--- src/rtl/demux_pkg.sv ---
// Shared constants and helpers for the 1-to-N buffered demultiplexer.
//   DROP_CNT_W / DROP_CNT_MAX : width and saturation value of the optional drop counter
//   clog2_min1                : select width for a channel count, never below 1 bit
package demux_pkg;

  localparam int unsigned DROP_CNT_W = 16;
  localparam logic [DROP_CNT_W-1:0] DROP_CNT_MAX = '1;

  // Channel-select width; a 1-channel corner would otherwise yield a 0-bit port.
  function automatic int unsigned clog2_min1(input int unsigned n);
    int unsigned w;
    w = 32'($clog2(n));
    return (w < 1) ? 1 : w;
  endfunction

endpackage

--- src/rtl/demux_slot.sv ---
// One output channel: a single-entry data register plus its full flag.
//   clk, rst_n : clock, async active-low reset
//   load, din  : write din into the slot and mark it full
//   pop        : consumer took the beat (clears full unless loaded on the same edge)
//   valid, data: registered slot state
module demux_slot #(
  parameter int unsigned DATA_W = 1
) (
  input  logic              clk,
  input  logic              rst_n,
  input  logic              load,
  input  logic [DATA_W-1:0] din,
  input  logic              pop,
  output logic              valid,
  output logic [DATA_W-1:0] data
);

  logic              valid_q, valid_d;
  logic [DATA_W-1:0] data_q, data_d;

  // Load wins over pop so a full slot can be refilled every cycle.
  always_comb begin
    valid_d = valid_q;
    data_d  = data_q;
    if (pop) begin
      valid_d = 1'b0;
    end
    if (load) begin
      valid_d = 1'b1;
      data_d  = din;
    end
  end

  always_ff @(posedge clk or negedge rst_n) begin
    if (!rst_n) begin
      valid_q <= 1'b0;
      data_q  <= '0;
    end else begin
      valid_q <= valid_d;
      data_q  <= data_d;
    end
  end

  assign valid = valid_q;
  assign data  = data_q;

endmodule

--- src/rtl/demux_1ton_buf.sv ---
// 1-to-N_CH demultiplexer with a one-entry registered slot per channel.
// Optional macro DEMUX_DROP_CNT_EN adds a saturating 16-bit drop counter port.
//   clk, rst_n          : clock, async active-low reset
//   enable              : global accept enable
//   sel, din, in_valid  : input beat and its destination channel
//   in_ready            : combinational accept indication (independent of in_valid)
//   douts, out_valid    : per-channel registered data and full flags
//   out_ready           : per-channel consumer ready
//   drop_pulse          : one-cycle pulse after a beat with out-of-range sel is dropped
//   drop_cnt            : (DEMUX_DROP_CNT_EN only) saturating count of dropped beats
module demux_1ton_buf
  import demux_pkg::*;
#(
  parameter  int unsigned N_CH   = 8,
  parameter  int unsigned DATA_W = 1,
  localparam int unsigned SEL_W  = clog2_min1(N_CH)
) (
  input  logic                     clk,
  input  logic                     rst_n,
  input  logic                     enable,
  input  logic [SEL_W-1:0]         sel,
  input  logic [DATA_W-1:0]        din,
  input  logic                     in_valid,
  output logic                     in_ready,
  output logic [N_CH*DATA_W-1:0]   douts,
  output logic [N_CH-1:0]          out_valid,
  input  logic [N_CH-1:0]          out_ready,
  output logic                     drop_pulse
`ifdef DEMUX_DROP_CNT_EN
  ,
  output logic [DROP_CNT_W-1:0]    drop_cnt
`endif
);

  logic            sel_ok_c;
  logic            blocked_c;
  logic            accept_c;
  logic [N_CH-1:0] load_c;
  logic [N_CH-1:0] pop_c;
  logic            drop_pulse_q, drop_pulse_d;

  // Decode sel against real channels only; an out-of-range sel matches nothing,
  // so it is never blocked and is dropped on accept.
  always_comb begin
    sel_ok_c  = 1'b0;
    blocked_c = 1'b0;
    load_c    = '0;
    for (int unsigned i = 0; i < N_CH; i++) begin
      if (sel == SEL_W'(i)) begin
        sel_ok_c  = 1'b1;
        blocked_c = out_valid[i] && !out_ready[i];
      end
    end
    in_ready = enable && !blocked_c;
    accept_c = in_valid && in_ready;
    for (int unsigned i = 0; i < N_CH; i++) begin
      load_c[i] = accept_c && (sel == SEL_W'(i));
    end
  end

  assign pop_c = out_valid & out_ready;

  // Per-channel slots.
  for (genvar g = 0; g < N_CH; g++) begin : g_slot
    demux_slot #(
      .DATA_W (DATA_W)
    ) u_slot (
      .clk   (clk),
      .rst_n (rst_n),
      .load  (load_c[g]),
      .din   (din),
      .pop   (pop_c[g]),
      .valid (out_valid[g]),
      .data  (douts[g*DATA_W +: DATA_W])
    );
  end

  // Drop indication, registered for exactly one cycle per dropped beat.
  always_comb begin
    drop_pulse_d = accept_c && !sel_ok_c;
  end

  always_ff @(posedge clk or negedge rst_n) begin
    if (!rst_n) begin
      drop_pulse_q <= 1'b0;
    end else begin
      drop_pulse_q <= drop_pulse_d;
    end
  end

  assign drop_pulse = drop_pulse_q;

`ifdef DEMUX_DROP_CNT_EN
  logic [DROP_CNT_W-1:0] drop_cnt_q, drop_cnt_d;

  // Saturating count of dropped beats.
  always_comb begin
    drop_cnt_d = drop_cnt_q;
    if (drop_pulse_d && (drop_cnt_q != DROP_CNT_MAX)) begin
      drop_cnt_d = drop_cnt_q + DROP_CNT_W'(1);
    end
  end

  always_ff @(posedge clk or negedge rst_n) begin
    if (!rst_n) begin
      drop_cnt_q <= '0;
    end else begin
      drop_cnt_q <= drop_cnt_d;
    end
  end

  assign drop_cnt = drop_cnt_q;
`endif

endmodule

--- config.mk ---
export PLATFORM = asap7
export DESIGN_NAME = demux_1ton_buf
export DESIGN_NICKNAME = d
export VERILOG_FILES = /design/src/rtl/demux_pkg.sv /design/src/rtl/demux_slot.sv /design/src/rtl/demux_1ton_buf.sv
export SDC_FILE = /design/constraint.sdc
export NUM_CORES = 1
export LEC_CHECK = 0
export BUFFER_PORTS_ARGS = -buffer_cell BUFx2_ASAP7_75t_R
export CAP_MARGIN = 20
export CORE_MARGIN = 1
export CORE_UTILIZATION = 49
export CORNER = BC
export CTS_BUF_LIST = BUFx2_ASAP7_75t_R BUFx4_ASAP7_75t_R BUFx8_ASAP7_75t_R
export DETAILED_ROUTE_END_ITERATION = 8
export PLACE_DENSITY_LB_ADDON = 0.3
export SLEW_MARGIN = 20
export SYNTH_ARGS = -nofsm -noshare
export SYNTH_HDL_FRONTEND = slang
export SYNTH_SLANG_ARGS = --single-unit
--- constraint.sdc ---
# times in ps, capacitances in fF
create_clock -name clk -period 200 [get_ports clk]
set_clock_uncertainty 10 [all_clocks]
set_input_delay 40 -clock clk [delete_from_list [all_inputs] [get_ports clk]]
set_output_delay 40 -clock clk [all_outputs]
set_load 5 [all_outputs]
==> summary.md, run 1 <==
| Metric | Value |
|---|---|
| CP max-delay cell | DFFASRHQNx1 |
| Die area | 56.42 sq um |
| Diode count | 0 |
| Yosys cell types | 24 |
| Critical Path Sink Type | output pin |
| Leakage | 0.009419 uW |
| Post-Route WL | 311 um |
| RSZ-0062 raised after global routing | yes |
| IO Port Bufs | 32 |
| Clock slew at reported path FFs | 22 ps |
| Die X | 7.511 um |
| M3 wire len | 160 um |
| Sequential-to-total area share from yosys stat | 0.4074 |
| Worst slew pin tran | 52.79 ps |
| Top cell type's share of synthesized area | 0.4074 |
| Final worst path period need | 226.4 ps |
| Multi-input logic area | 5.905 sq um |
| Critical Path Max Stage Delay | 48 ps |
| Vias in the first global route | 1133 |
| DR WL/cell | 1.495 um |
| Post-synth top area cell | DFFASRHQNx1 |
| Post-route ant nets | 0 |
| CP cell instances | OR3x1, OA31x2, AND4x2, AND3x4, BUFx6f |
| CTS Buf Count | 3 |
| Gpl congestion | 0.4892 |
| Crit path max fanout | 2 |
| Share of cells above drive strength 1 | 0.4167 |
| Bufs on Longest Clock Path | 2 |
| Boundary Pins | 34 |
| RR Startpoint | g_slot[0].u_slot.valid$_DFFE_PN0P_ |
| Largest net degree at the start of global routing | 17 |
| Maxcap violations | 0 |
| Max transition margin | 0.8350 |
| Synthesized area | 14.89 sq um |
| Maximum VDD drop | 8.260 mV |
| Worst hold slack | 11.83 ps |
| Clock Root Buffer | BUFx2 |
| Global route overflow | 0 |
| CTS tree | built |
| DRT iter0 DRCs | 19 |
| Layout area overhead | 28.80% |
| Setup crit start | g_slot[1].u_slot.valid$_DFFE_PN0P_ |
| Post-route cell area | 19.17 sq um |
| Chip height | 7.511 um |
| Hold WC Path Type | in2async |
| # setup viols final | 1 |
| Hold Violations, Final | 0 |
| Worst R2R Setup Slack | 6 ps |
| Outcome | complete, but fails checks |
| Worst Path Required | 150 ps |
| Yosys warns | 1 |
| Crit-path leading delay family | simple AND/OR/NAND/NOR gates |
| Mapped Cells | 124 |
| Final Worst Setup Slack | -26.39 ps |
| Post-DP HPWL | 249.4 um |
| Clock latency on the worst-skew pair | 33 ps |
| WL M4 | 33 um |
| Synth top area cells | DFFASRHQNx1, AO21x1, BUFx2 |
| First-pass GRT wire length | 508 um |
| Failing checks | setup timing |
| Num Clock Sinks | 16 |
| Layout Nets | 185 |
| Via count | 1151 |
| Overall Global Routing Usage | 0.07013 |
| Crit path DAT | 176 ps |
| Final-layout fill cell count | 178 |
| Power per cell area | 17320 nW/um^2 |
| H-tree levels | 1 |
| Drt pass-1 iters | 2 |
| Synth Register Bits | 16 |
| Area of the core | 29.45 sq um |
| Final period utilization | 1.132 |
| Cell area after placement | 18.55 sq um |
| Maximum clock rate | 4417 MHz |
| Startpoint Class | flip-flop |
| Buf/Inv on CP | 1 |
| M2 Routed Length | 101 um |
| Storage cell area | 6.065 sq um |
| Routed vias/inst | 5.534 |
| Number of cell rows | 20 |
| Syn_area_per_cell | 0.1200 sq um |
| Final slew viol count | 0 |
| Setup CP Type | reg2out |
| DRC viols | 0 |
| Initial core utilization | 0.5054 |
## worst reg2reg max path, stage by stage, from the launching register on
cell and delay [ps]:
DFFASRHQNx1 45, OR5x1 29, OA31x2 21, AND4x2 14, BUFx3 24, BUFx3 19
AOI21x1 7, AO21x1 13
## kinds of logic (layout without fill, tap and decap cells)
| logic type | Yosys count | in the layout | share of synthesized area |
|---|---|---|---|
| flops | 16 | 16 | 0.4074 |
| buf+inv | 47 | 76 | 0.2018 |
| compound gates | 25 | 25 | 0.1714 |
| other cells | 2 | 17 | 0.005877 |
| simple gates | 34 | 34 | 0.2135 |
## flip-flops by register name (all words and copies together), names as in the netlist
register             flops
g_slot.u_slot.data       8
g_slot.u_slot.valid      8
## worst paths after layout
kind,endpoint,cells past startpoint
worst min-delay path,g_slot[5].u_slot.valid$_DFFE_PN0P_,2
worst min register to register,g_slot[4].u_slot.data$_DFFE_PN0P_,2
max in group asynchronous,g_slot[6].u_slot.data$_DFFE_PN0P_,2
worst max register to register,g_slot[5].u_slot.data$_DFFE_PN0P_,7
min in group clk,g_slot[5].u_slot.valid$_DFFE_PN0P_,3
worst max-delay path,in_ready,5
## layout by cell type (no fill, tap or decap), types with 2 or more instances in the layout
cell          n
OR5x1         2
BUFx3        11
AND4x1        5
AND2x2       10
BUFx6f        3
AND3x1        3
OR4x1         3
AO21x1       15
AOI21x1       7
OR2x2         2
OR3x1         3
INVx1        24
DFFASRHQNx1  16
TIEHIx1      16
INVx2         2
NAND2x1       2
BUFx2        35
## power breakdown
part / switching, uW / internal (uW) / total [uW] / leakage, uW
clock network: 40.1 / 42.7 / 82.8 / 0.000283
logic: 72.1 / 53.5 / 126 / 0.00739
registers: 12.5 / 111 / 124 / 0.00175
## cells in the mapped netlist, drive strengths merged
| cell | instances |
|---|---|
| OR5 | 2 |
| OA21 | 1 |
| AO21 | 16 |
| AND4 | 6 |
| AOI21 | 7 |
| INV | 26 |
| BUF | 21 |
| OR2 | 2 |
| OA31 | 1 |
| OR4 | 3 |
| TIEHI | 1 |
| NOR2 | 1 |
| DFFASRHQN | 16 |
| AND2 | 10 |
| AND3 | 4 |
| TIELO | 1 |
| OR3 | 3 |
| NAND2 | 3 |
## through the flow
step	util	setup WS (ps)	setup TNS [ps]	power (uW)	cells
2_1_floorplan	-	-12.41	-12.41	230.8	139
3_3_place_gp	0.6297	-10.73	-98.17	249.1	202
3_5_place_dp	0.6297	-15.42	-166.3	251.1	202
5_1_grt	0.6510	-31.30	-31.30	341.2	208
6_report	0.6510	-26.39	-26.39	332.1	208
4_1_cts	0.6485	-28.75	-28.75	333.0	207
## what timing repair did
item                                    in CTS  in global routing
resized for setup                            3                  0
pin swaps                                    2                  1
endpoints found under the hold margin        0                  1
setup buffers                                1                  0
endpoints found under the setup margin       1                  6
hold buffers                                 0                  1
## per-layer routing
layer  part of all wire  up-vias  GRT usage
M7                    0        -          0
M6                    0        0          0
M5                0.048        0    0.02667
M4                 0.11       23    0.02828
M3                 0.51       84     0.1497
M2                 0.32      594     0.1362
M1                    -      450          -
## area by class of cell
cell class,instances,area share
tap,40,0.06084
sequential,16,0.3163
tie,17,0.03878
multi-input combinational,59,0.3080
clock buffer,4,0.02053
inverter,26,0.06084
timing repair buffer,46,0.1947
(Power assumes the default switching activity.)
==> run 2: changes to the inputs <==
- ABC_AREA: unset -> 1
- CORE_UTILIZATION: 49 -> 51
==> summary.md, run 2 <==
| Metric | Value |
|---|---|
| Number of cell rows | 22 (was 20) |
| Most common library cells after synthesis | INVx1, BUFx2, DFFASRHQNx1, NOR2x1, OAI21x1 (was INVx1, BUFx2, DFFASRHQNx1, AO21x1, AND2x2) |
| CP max-delay cell | DFFASRHQNx1 (unchanged) |
| Layout area overhead | 24.92% (was 28.80%) |
| Synth Register Bits | 16 (unchanged) |
| Diode count | 0 (unchanged) |
| Maximum VDD drop | 4.218 mV (was 8.260 mV) |
| Routed vias/inst | 5.127 (was 5.534) |
| Die area | 65.55 sq um (was 56.42 sq um) |
| DR WL/cell | 1.342 um (was 1.495 um) |
| Post-synth top area cell | DFFASRHQNx1 (unchanged) |
| CP most frequent cell | NOR2x1 |
| Yosys warns | 1 (unchanged) |
| Critical Path Sink Type | output pin (unchanged) |
| Crit-path leading delay family | simple AND/OR/NAND/NOR gates (unchanged) |
| Buf/Inv on CP | 2 (was 1) |
| Critical Path Max Stage Delay | 48 ps (about the same) |
| Post-Place Setup Slack | -24.05 ps (was -15.42 ps) |
| Mapped Cells | 138 (was 124) |
| H-tree levels | 1 (unchanged) |
| Die X | 8.096 um (was 7.511 um) |
| Sequential-to-total area share from yosys stat | 0.3200 (was 0.4074) |
| Clock latency on the worst-skew pair | 32 ps (was 33 ps) |
| Final Worst Setup Slack | -16.95 ps (was -26.39 ps) |
| Power per cell area | 13180 nW/um^2 (was 17320 nW/um^2) |
| Boundary Pins | 34 (unchanged) |
| Leakage | 0.01257 uW (was 0.009419 uW) |
| DRC viols | 0 (unchanged) |
| Synth top area cells | DFFASRHQNx1, NAND3x2, BUFx2 (was DFFASRHQNx1, AO21x1, BUFx2) |
| Crit path max fanout | 2 (unchanged) |
| Hold WC Path Type | in2async (unchanged) |
| CP cell instances | NOR2x1, INVx1, NOR2x1, NOR2x1, NAND3x2, NOR2x1, BUFx3 (was OR3x1, OA31x2, AND4x2, AND3x4, BUFx6f) |
| Prevailing post-synth register cell | DFFASRHQNx1 (unchanged) |
| Hold Violations, Final | 0 (unchanged) |
| Clock slew at reported path FFs | 21 ps (was 22 ps) |
| Setup CP Type | reg2out (unchanged) |
| Syn_area_per_cell | 0.1373 sq um (was 0.1200 sq um) |
| Area of the core | 35.93 sq um (was 29.45 sq um) |
| Final period utilization | 1.085 (was 1.132) |
| Post-route cell area | 23.68 sq um (was 19.17 sq um) |
| Drt pass-1 iters | 2 (unchanged) |
| Post-DP HPWL | 256.4 um (was 249.4 um) |
| IO Port Bufs | 32 (unchanged) |
| Setup TNS | -96.09 ps (was -26.39 ps) |
| Max transition margin | 0.8019 (was 0.8350) |
| Clock Root Buffer | BUFx2 (unchanged) |
| Synth async-reset ratio | 1.000 (unchanged) |
| Gpl congestion | 0.5062 (was 0.4892) |
| Most numerous cell in the Yosys netlist | INVx1 (unchanged) |
| Final core utilization | 0.6591 (was 0.6510) |
| Initial core utilization | 0.5276 (was 0.5054) |
| Maxcap violations | 0 (unchanged) |
| Most frequent cells in the layout | BUFx2, INVx1, DFFASRHQNx1, TIEHIx1, BUFx3 (was BUFx2, INVx1, DFFASRHQNx1, TIEHIx1, AO21x1) |
| CTS tree | built (unchanged) |
| Number of cells on the worst reg-to-reg path | 10 (was 7) |
| Post-Route WL | 306 um (was 311 um) |
| Via count | 1169 (was 1151) |
| Bufs on Longest Clock Path | 2 (unchanged) |
| Num Clock Sinks | 16 (unchanged) |
| Cell area after placement | 23.11 sq um (was 18.55 sq um) |
| First-pass GRT wire length | 523 um (was 508 um) |
| Total Power | 312.1 uW (was 332.1 uW) |
| Startpoint Class | flip-flop (unchanged) |
| Outcome | complete, but fails checks (unchanged) |
| Post-route ant nets | 0 (unchanged) |
| Overall Global Routing Usage | 0.06209 (was 0.07013) |
| Worst slew pin tran | 63.41 ps (was 52.79 ps) |
| Final slew viol count | 0 (unchanged) |
| CP Depth | 7 (was 5) |
| Crit path DAT | 167 ps (was 176 ps) |
| Final worst path period need | 217.0 ps (was 226.4 ps) |
| Hold buffers post-CTS | 0 (unchanged) |
| Commonest non-fill, non-tap cell in the layout | BUFx2 (unchanged) |
| DRT iter0 DRCs | 22 (was 19) |
| Synthesized area | 18.95 sq um (was 14.89 sq um) |
| Maximum clock rate | 4609 MHz (was 4417 MHz) |
| Worst Path Required | 150 ps (about the same) |
| Yosys cell types | 24 (unchanged) |
| Largest net degree at the start of global routing | 17 (unchanged) |
| Top cell type's share of synthesized area | 0.3200 (was 0.4074) |
| Vias in the first global route | 1220 (was 1133) |
| Chip height | 8.096 um (was 7.511 um) |
| RSZ-0062 raised after global routing | yes (unchanged) |
| Global route overflow | 0 (unchanged) |
| Failing checks | setup timing (unchanged) |
| Share of cells above drive strength 1 | 0.4728 (was 0.4167) |
| # setup viols final | 11 (was 1) |
| Layout Nets | 202 (was 185) |
| CTS Buf Count | 3 (unchanged) |
[run 2: metal layers]
layer / global-route usage / up-vias / wire length [um]
M4: 0.02434 / 22 / 27
M1: - / 462 / -
M6: 0 / 0 / 0
M5: 0.02163 / 0 / 16
M2: 0.1172 / 621 / 103
M7: 0 / - / 0
M3: 0.1385 / 64 / 159
[run 2: metrics by stage]
step | instances | hold WS [ps]
after floorplan | 153 | 13.10
after global placement | 222 | 35.12
after detailed placement | 222 | 35.91
after CTS | 228 | 1.077
after global routing | 228 | 0.1985
final | 228 | 0.6727
[run 2: cell type report]
cell class | instances | area, sq um
clock buffers | 3 | 0.2187
fillers | 181 | 12.25
inverters | 32 | 1.560
multi-input cells | 68 | 9.944
flip-flops and latches | 16 | 6.065
well taps | 44 | 1.283
tie cells | 17 | 0.7436
repair buffers | 48 | 3.864
[run 2: worst reg2reg max path: stages, from the launching register on]
cell         delay (ps)
DFFASRHQNx1          48
NOR2x1               14
INVx1                 8
NOR2x1                8
NOR2x1               16
BUFx3                18
NAND2x1               8
NOR2x1               18
NAND3x1              30
BUFx3                21
OAI21x1               7
[run 2: where the power goes]
part / switching [uW] / internal, uW
clock: 37.3 / 20.5
sequential: 5.49 / 105
combinational: 94.8 / 49.3
total: 138 / 175
[run 2: repair_timing]
item | in CTS | in global routing
setup buffers | 2 | 0
gates resized for setup | 1 | 0
pin swaps | 10 | 15
cloned | 1 | 0
setup endpoints to repair | 5 | 11
[run 2: worst paths after layout]
kind | start | to | slack, ps
min in group clk | out_ready[5] | g_slot[5].u_slot.valid$_DFFE_PN0P_ | 16
worst min register to register | g_slot[0].u_slot.data$_DFFE_PN0P_ | g_slot[0].u_slot.data$_DFFE_PN0P_ | 35
worst min-delay path | rst_n | g_slot[3].u_slot.valid$_DFFE_PN0P_ | 0.7
worst max-delay path | g_slot[1].u_slot.valid$_DFFE_PN0P_ | in_ready | -17
max in group asynchronous | rst_n | g_slot[0].u_slot.valid$_DFFE_PN0P_ | 166
worst max register to register | g_slot[1].u_slot.valid$_DFFE_PN0P_ | g_slot[5].u_slot.valid$_DFFE_PN0P_ | -10
[run 2: cell families (layout without fill, tap and decap cells)]
kind of cell | count (synthesis) | after routing | share of synthesized area
AND/OR/NAND/NOR | 49 | 50 | 0.3831
buffers and inverters | 53 | 83 | 0.1800
other | 2 | 17 | 0.004615
flip-flops | 16 | 16 | 0.3200
AO/OA/AOI/OAI | 18 | 18 | 0.1123
==> run 3: changes to the inputs <==
- BUFFER_PORTS_ARGS: -buffer_cell BUFx2_ASAP7_75t_R -> unset
- CORE_UTILIZATION: 51 -> 58
- DONT_BUFFER_PORTS: unset -> 1
==> summary.md, run 3 (synthesis results as in run 2) <==
| Metric | Value |
|---|---|
| Post-DP HPWL | 228.3 um (was 256.4 um) |
| Overall Global Routing Usage | 0.06425 (was 0.06209) |
| CP cell instances | NOR2x1, INVx1, NOR2x1, NOR2x1, NAND3x2, NOR2x2 (was NOR2x1, INVx1, NOR2x1, NOR2x1, NAND3x2, NOR2x1, BUFx3) |
| Critical Path Sink Type | output pin (unchanged) |
| DRC viols | 0 (unchanged) |
| Buf/Inv on CP | 1 (was 2) |
| CP most frequent cell | NOR2x1 (unchanged) |
| Crit path max fanout | 2 (unchanged) |
| Failing checks | setup timing (unchanged) |
| Largest net degree at the start of global routing | 17 (unchanged) |
| Maximum clock rate | 4778 MHz (was 4609 MHz) |
| Post-Place Setup Slack | 3.326 ps (was -24.05 ps) |
| Share of cells above drive strength 1 | 0.3469 (was 0.4728) |
| # setup viols final | 8 (was 11) |
| Via count | 1001 (was 1169) |
| Internal power | 154.5 uW (was 174.6 uW) |
| Reg power frac | 0.395 (was 0.353) |
| Worst Path Required | 150 ps (about the same) |
| Bufs on Longest Clock Path | 2 (unchanged) |
| Clock slew at reported path FFs | 20 ps (was 21 ps) |
| P_sw | 124.8 uW (was 137.5 uW) |
| Final slew viol count | 0 (unchanged) |
| Chip height | 7.716 um (was 8.096 um) |
| Clock power share | 0.205 (was 0.185) |
| Total placed cells including tap cells | 175 (was 222) |
| Setup CP Type | reg2out (unchanged) |
| Total Power | 279.3 uW (was 312.1 uW) |
| Most frequent cells in the layout | INVx1, DFFASRHQNx1, TIEHIx1 (was BUFx2, INVx1, DFFASRHQNx1, TIEHIx1, BUFx3) |
| Routed vias/inst | 5.353 (was 5.127) |
| Critical Path Max Stage Delay | 46 ps (was 48 ps) |
| Max transition margin | 0.8315 (was 0.8019) |
| Clock Root Buffer | BUFx2 (unchanged) |
| Drt pass-1 iters | 2 (unchanged) |
| Post-Route WL | 288 um (was 306 um) |
| Cell area after placement | 19.64 sq um (was 23.11 sq um) |
| Hold WC Path Type | in2reg (was in2async) |
| Startpoint Class | flip-flop (unchanged) |
| Final Worst Setup Slack | -9.300 ps (was -16.95 ps) |
| IO Port Bufs | 0 (was 32) |
| CTS Buf Count | 3 (unchanged) |
| Power per cell area | 13440 nW/um^2 (was 13180 nW/um^2) |
| Worst slew pin tran | 53.92 ps (was 63.41 ps) |
| Post-route ant nets | 0 (unchanged) |
| RSZ-0062 raised after global routing | yes (unchanged) |
| Commonest non-fill, non-tap cell in the layout | INVx1 (was BUFx2) |
| Final worst path period need | 209.3 ps (was 217.0 ps) |
| Gpl congestion | 0.4973 (was 0.5062) |
| Switching share of total power | 0.4469 (was 0.4407) |
| Global route overflow | 0 (unchanged) |
| Vias in the first global route | 1048 (was 1220) |
| Num Clock Sinks | 16 (unchanged) |
| Die X | 7.716 um (was 8.096 um) |
| Crit path DAT | 159 ps (was 167 ps) |
| Post-route cell area | 20.78 sq um (was 23.68 sq um) |
| Area of the core | 30.62 sq um (was 35.93 sq um) |
| Initial core utilization | 0.6190 (was 0.5276) |
| Leakage | 0.01038 uW (was 0.01257 uW) |
| Crit-path leading delay family | simple AND/OR/NAND/NOR gates (unchanged) |
| Non-Filler Instances | 187 (was 228) |
| Layout area overhead | 9.615% (was 24.92%) |
| Diode count | 0 (unchanged) |
| Gate power share | 0.401 (was 0.462) |
| Outcome | complete, but fails checks (unchanged) |
| DRT iter0 DRCs | 7 (was 22) |
| Final core utilization | 0.6786 (was 0.6591) |
| DR WL/cell | 1.540 um (was 1.342 um) |
| Die area | 59.54 sq um (was 65.55 sq um) |
| First-pass GRT wire length | 474 um (was 523 um) |
| CTS tree | built (unchanged) |
| Final period utilization | 1.046 (was 1.085) |
| Maximum VDD drop | 7.776 mV (was 4.218 mV) |
| Boundary Pins | 34 (unchanged) |
| Hold Violations, Final | 0 (unchanged) |
| Clock latency on the worst-skew pair | 32 ps (about the same) |
| Number of cell rows | 20 (was 22) |
| Layout Nets | 165 (was 202) |
| H-tree levels | 1 (unchanged) |
| CP max-delay cell | DFFASRHQNx1 (unchanged) |
| Maxcap violations | 0 (unchanged) |
[run 3: cell types whose count changed in the layout (fill, tap and decap cells not counted), sizes merged]
cell  before  now
BUF       51   14
[run 3: power by group through the flow]
stage	logic [uW]	registers, uW	clock network [uW]
floorplan	123	112	0
global placement	103	113	0
detailed placement	104	113	0
CTS	112	110	57.7
global route	117	111	61.4
finish	112	110	57.2
[run 3: routing by layer]
layer | track usage | wire, um
M5 | 0.03290 | 19
M6 | 0 | 0
M3 | 0.1155 | 135
M2 | 0.1372 | 101
M7 | 0 | 0
M4 | 0.03434 | 33
[run 3: area by class of cell]
class / instances / area, sq um
clock buffers: 3 / 0.2187
repair buffers: 11 / 1.021
tie cells: 17 / 0.7436
multi-input cells: 68 / 10.00
fillers: 174 / 9.842
inverters: 32 / 1.560
well taps: 40 / 1.166
flip-flops and latches: 16 / 6.065
[run 3: worst paths after layout]
kind,cells after the start,to,slack [ps],start
max in group asynchronous,2,g_slot[0].u_slot.valid$_DFFE_PN0P_,155,rst_n
hold / removal,2,g_slot[5].u_slot.valid$_DFFE_PN0P_,4,out_ready[5]
setup reg to reg,10,g_slot[4].u_slot.data$_DFFE_PN0P_,-3,g_slot[7].u_slot.valid$_DFFE_PN0P_
setup / recovery,6,in_ready,-9,g_slot[7].u_slot.valid$_DFFE_PN0P_
min in group asynchronous,2,g_slot[3].u_slot.valid$_DFFE_PN0P_,13,rst_n
hold reg to reg,2,g_slot[5].u_slot.valid$_DFFE_PN0P_,43,g_slot[5].u_slot.valid$_DFFE_PN0P_
[run 3: repair_timing]
action,CTS,global route
hold buffers,3,1
setup endpoints to repair,1,16
gates cloned,0,1
pin swaps,1,10
hold endpoints to repair,21,1
gates resized for setup,1,2
setup buffers,2,2
[run 3: worst reg2reg max path: cells and delay by family (launching register included)]
kind	cells	stage delay, ps
buf+inv	3	49
flops	1	46
simple gates	7	87
[run 3: per-stage QoR]
step	hold slack, ps	TNS (ps)
floorplan	13.10	0
global placement	13.43	0
detailed placement	13.38	0
CTS	1.399	-16.80
global route	2.017	-113.6
finish	3.827	-22.57
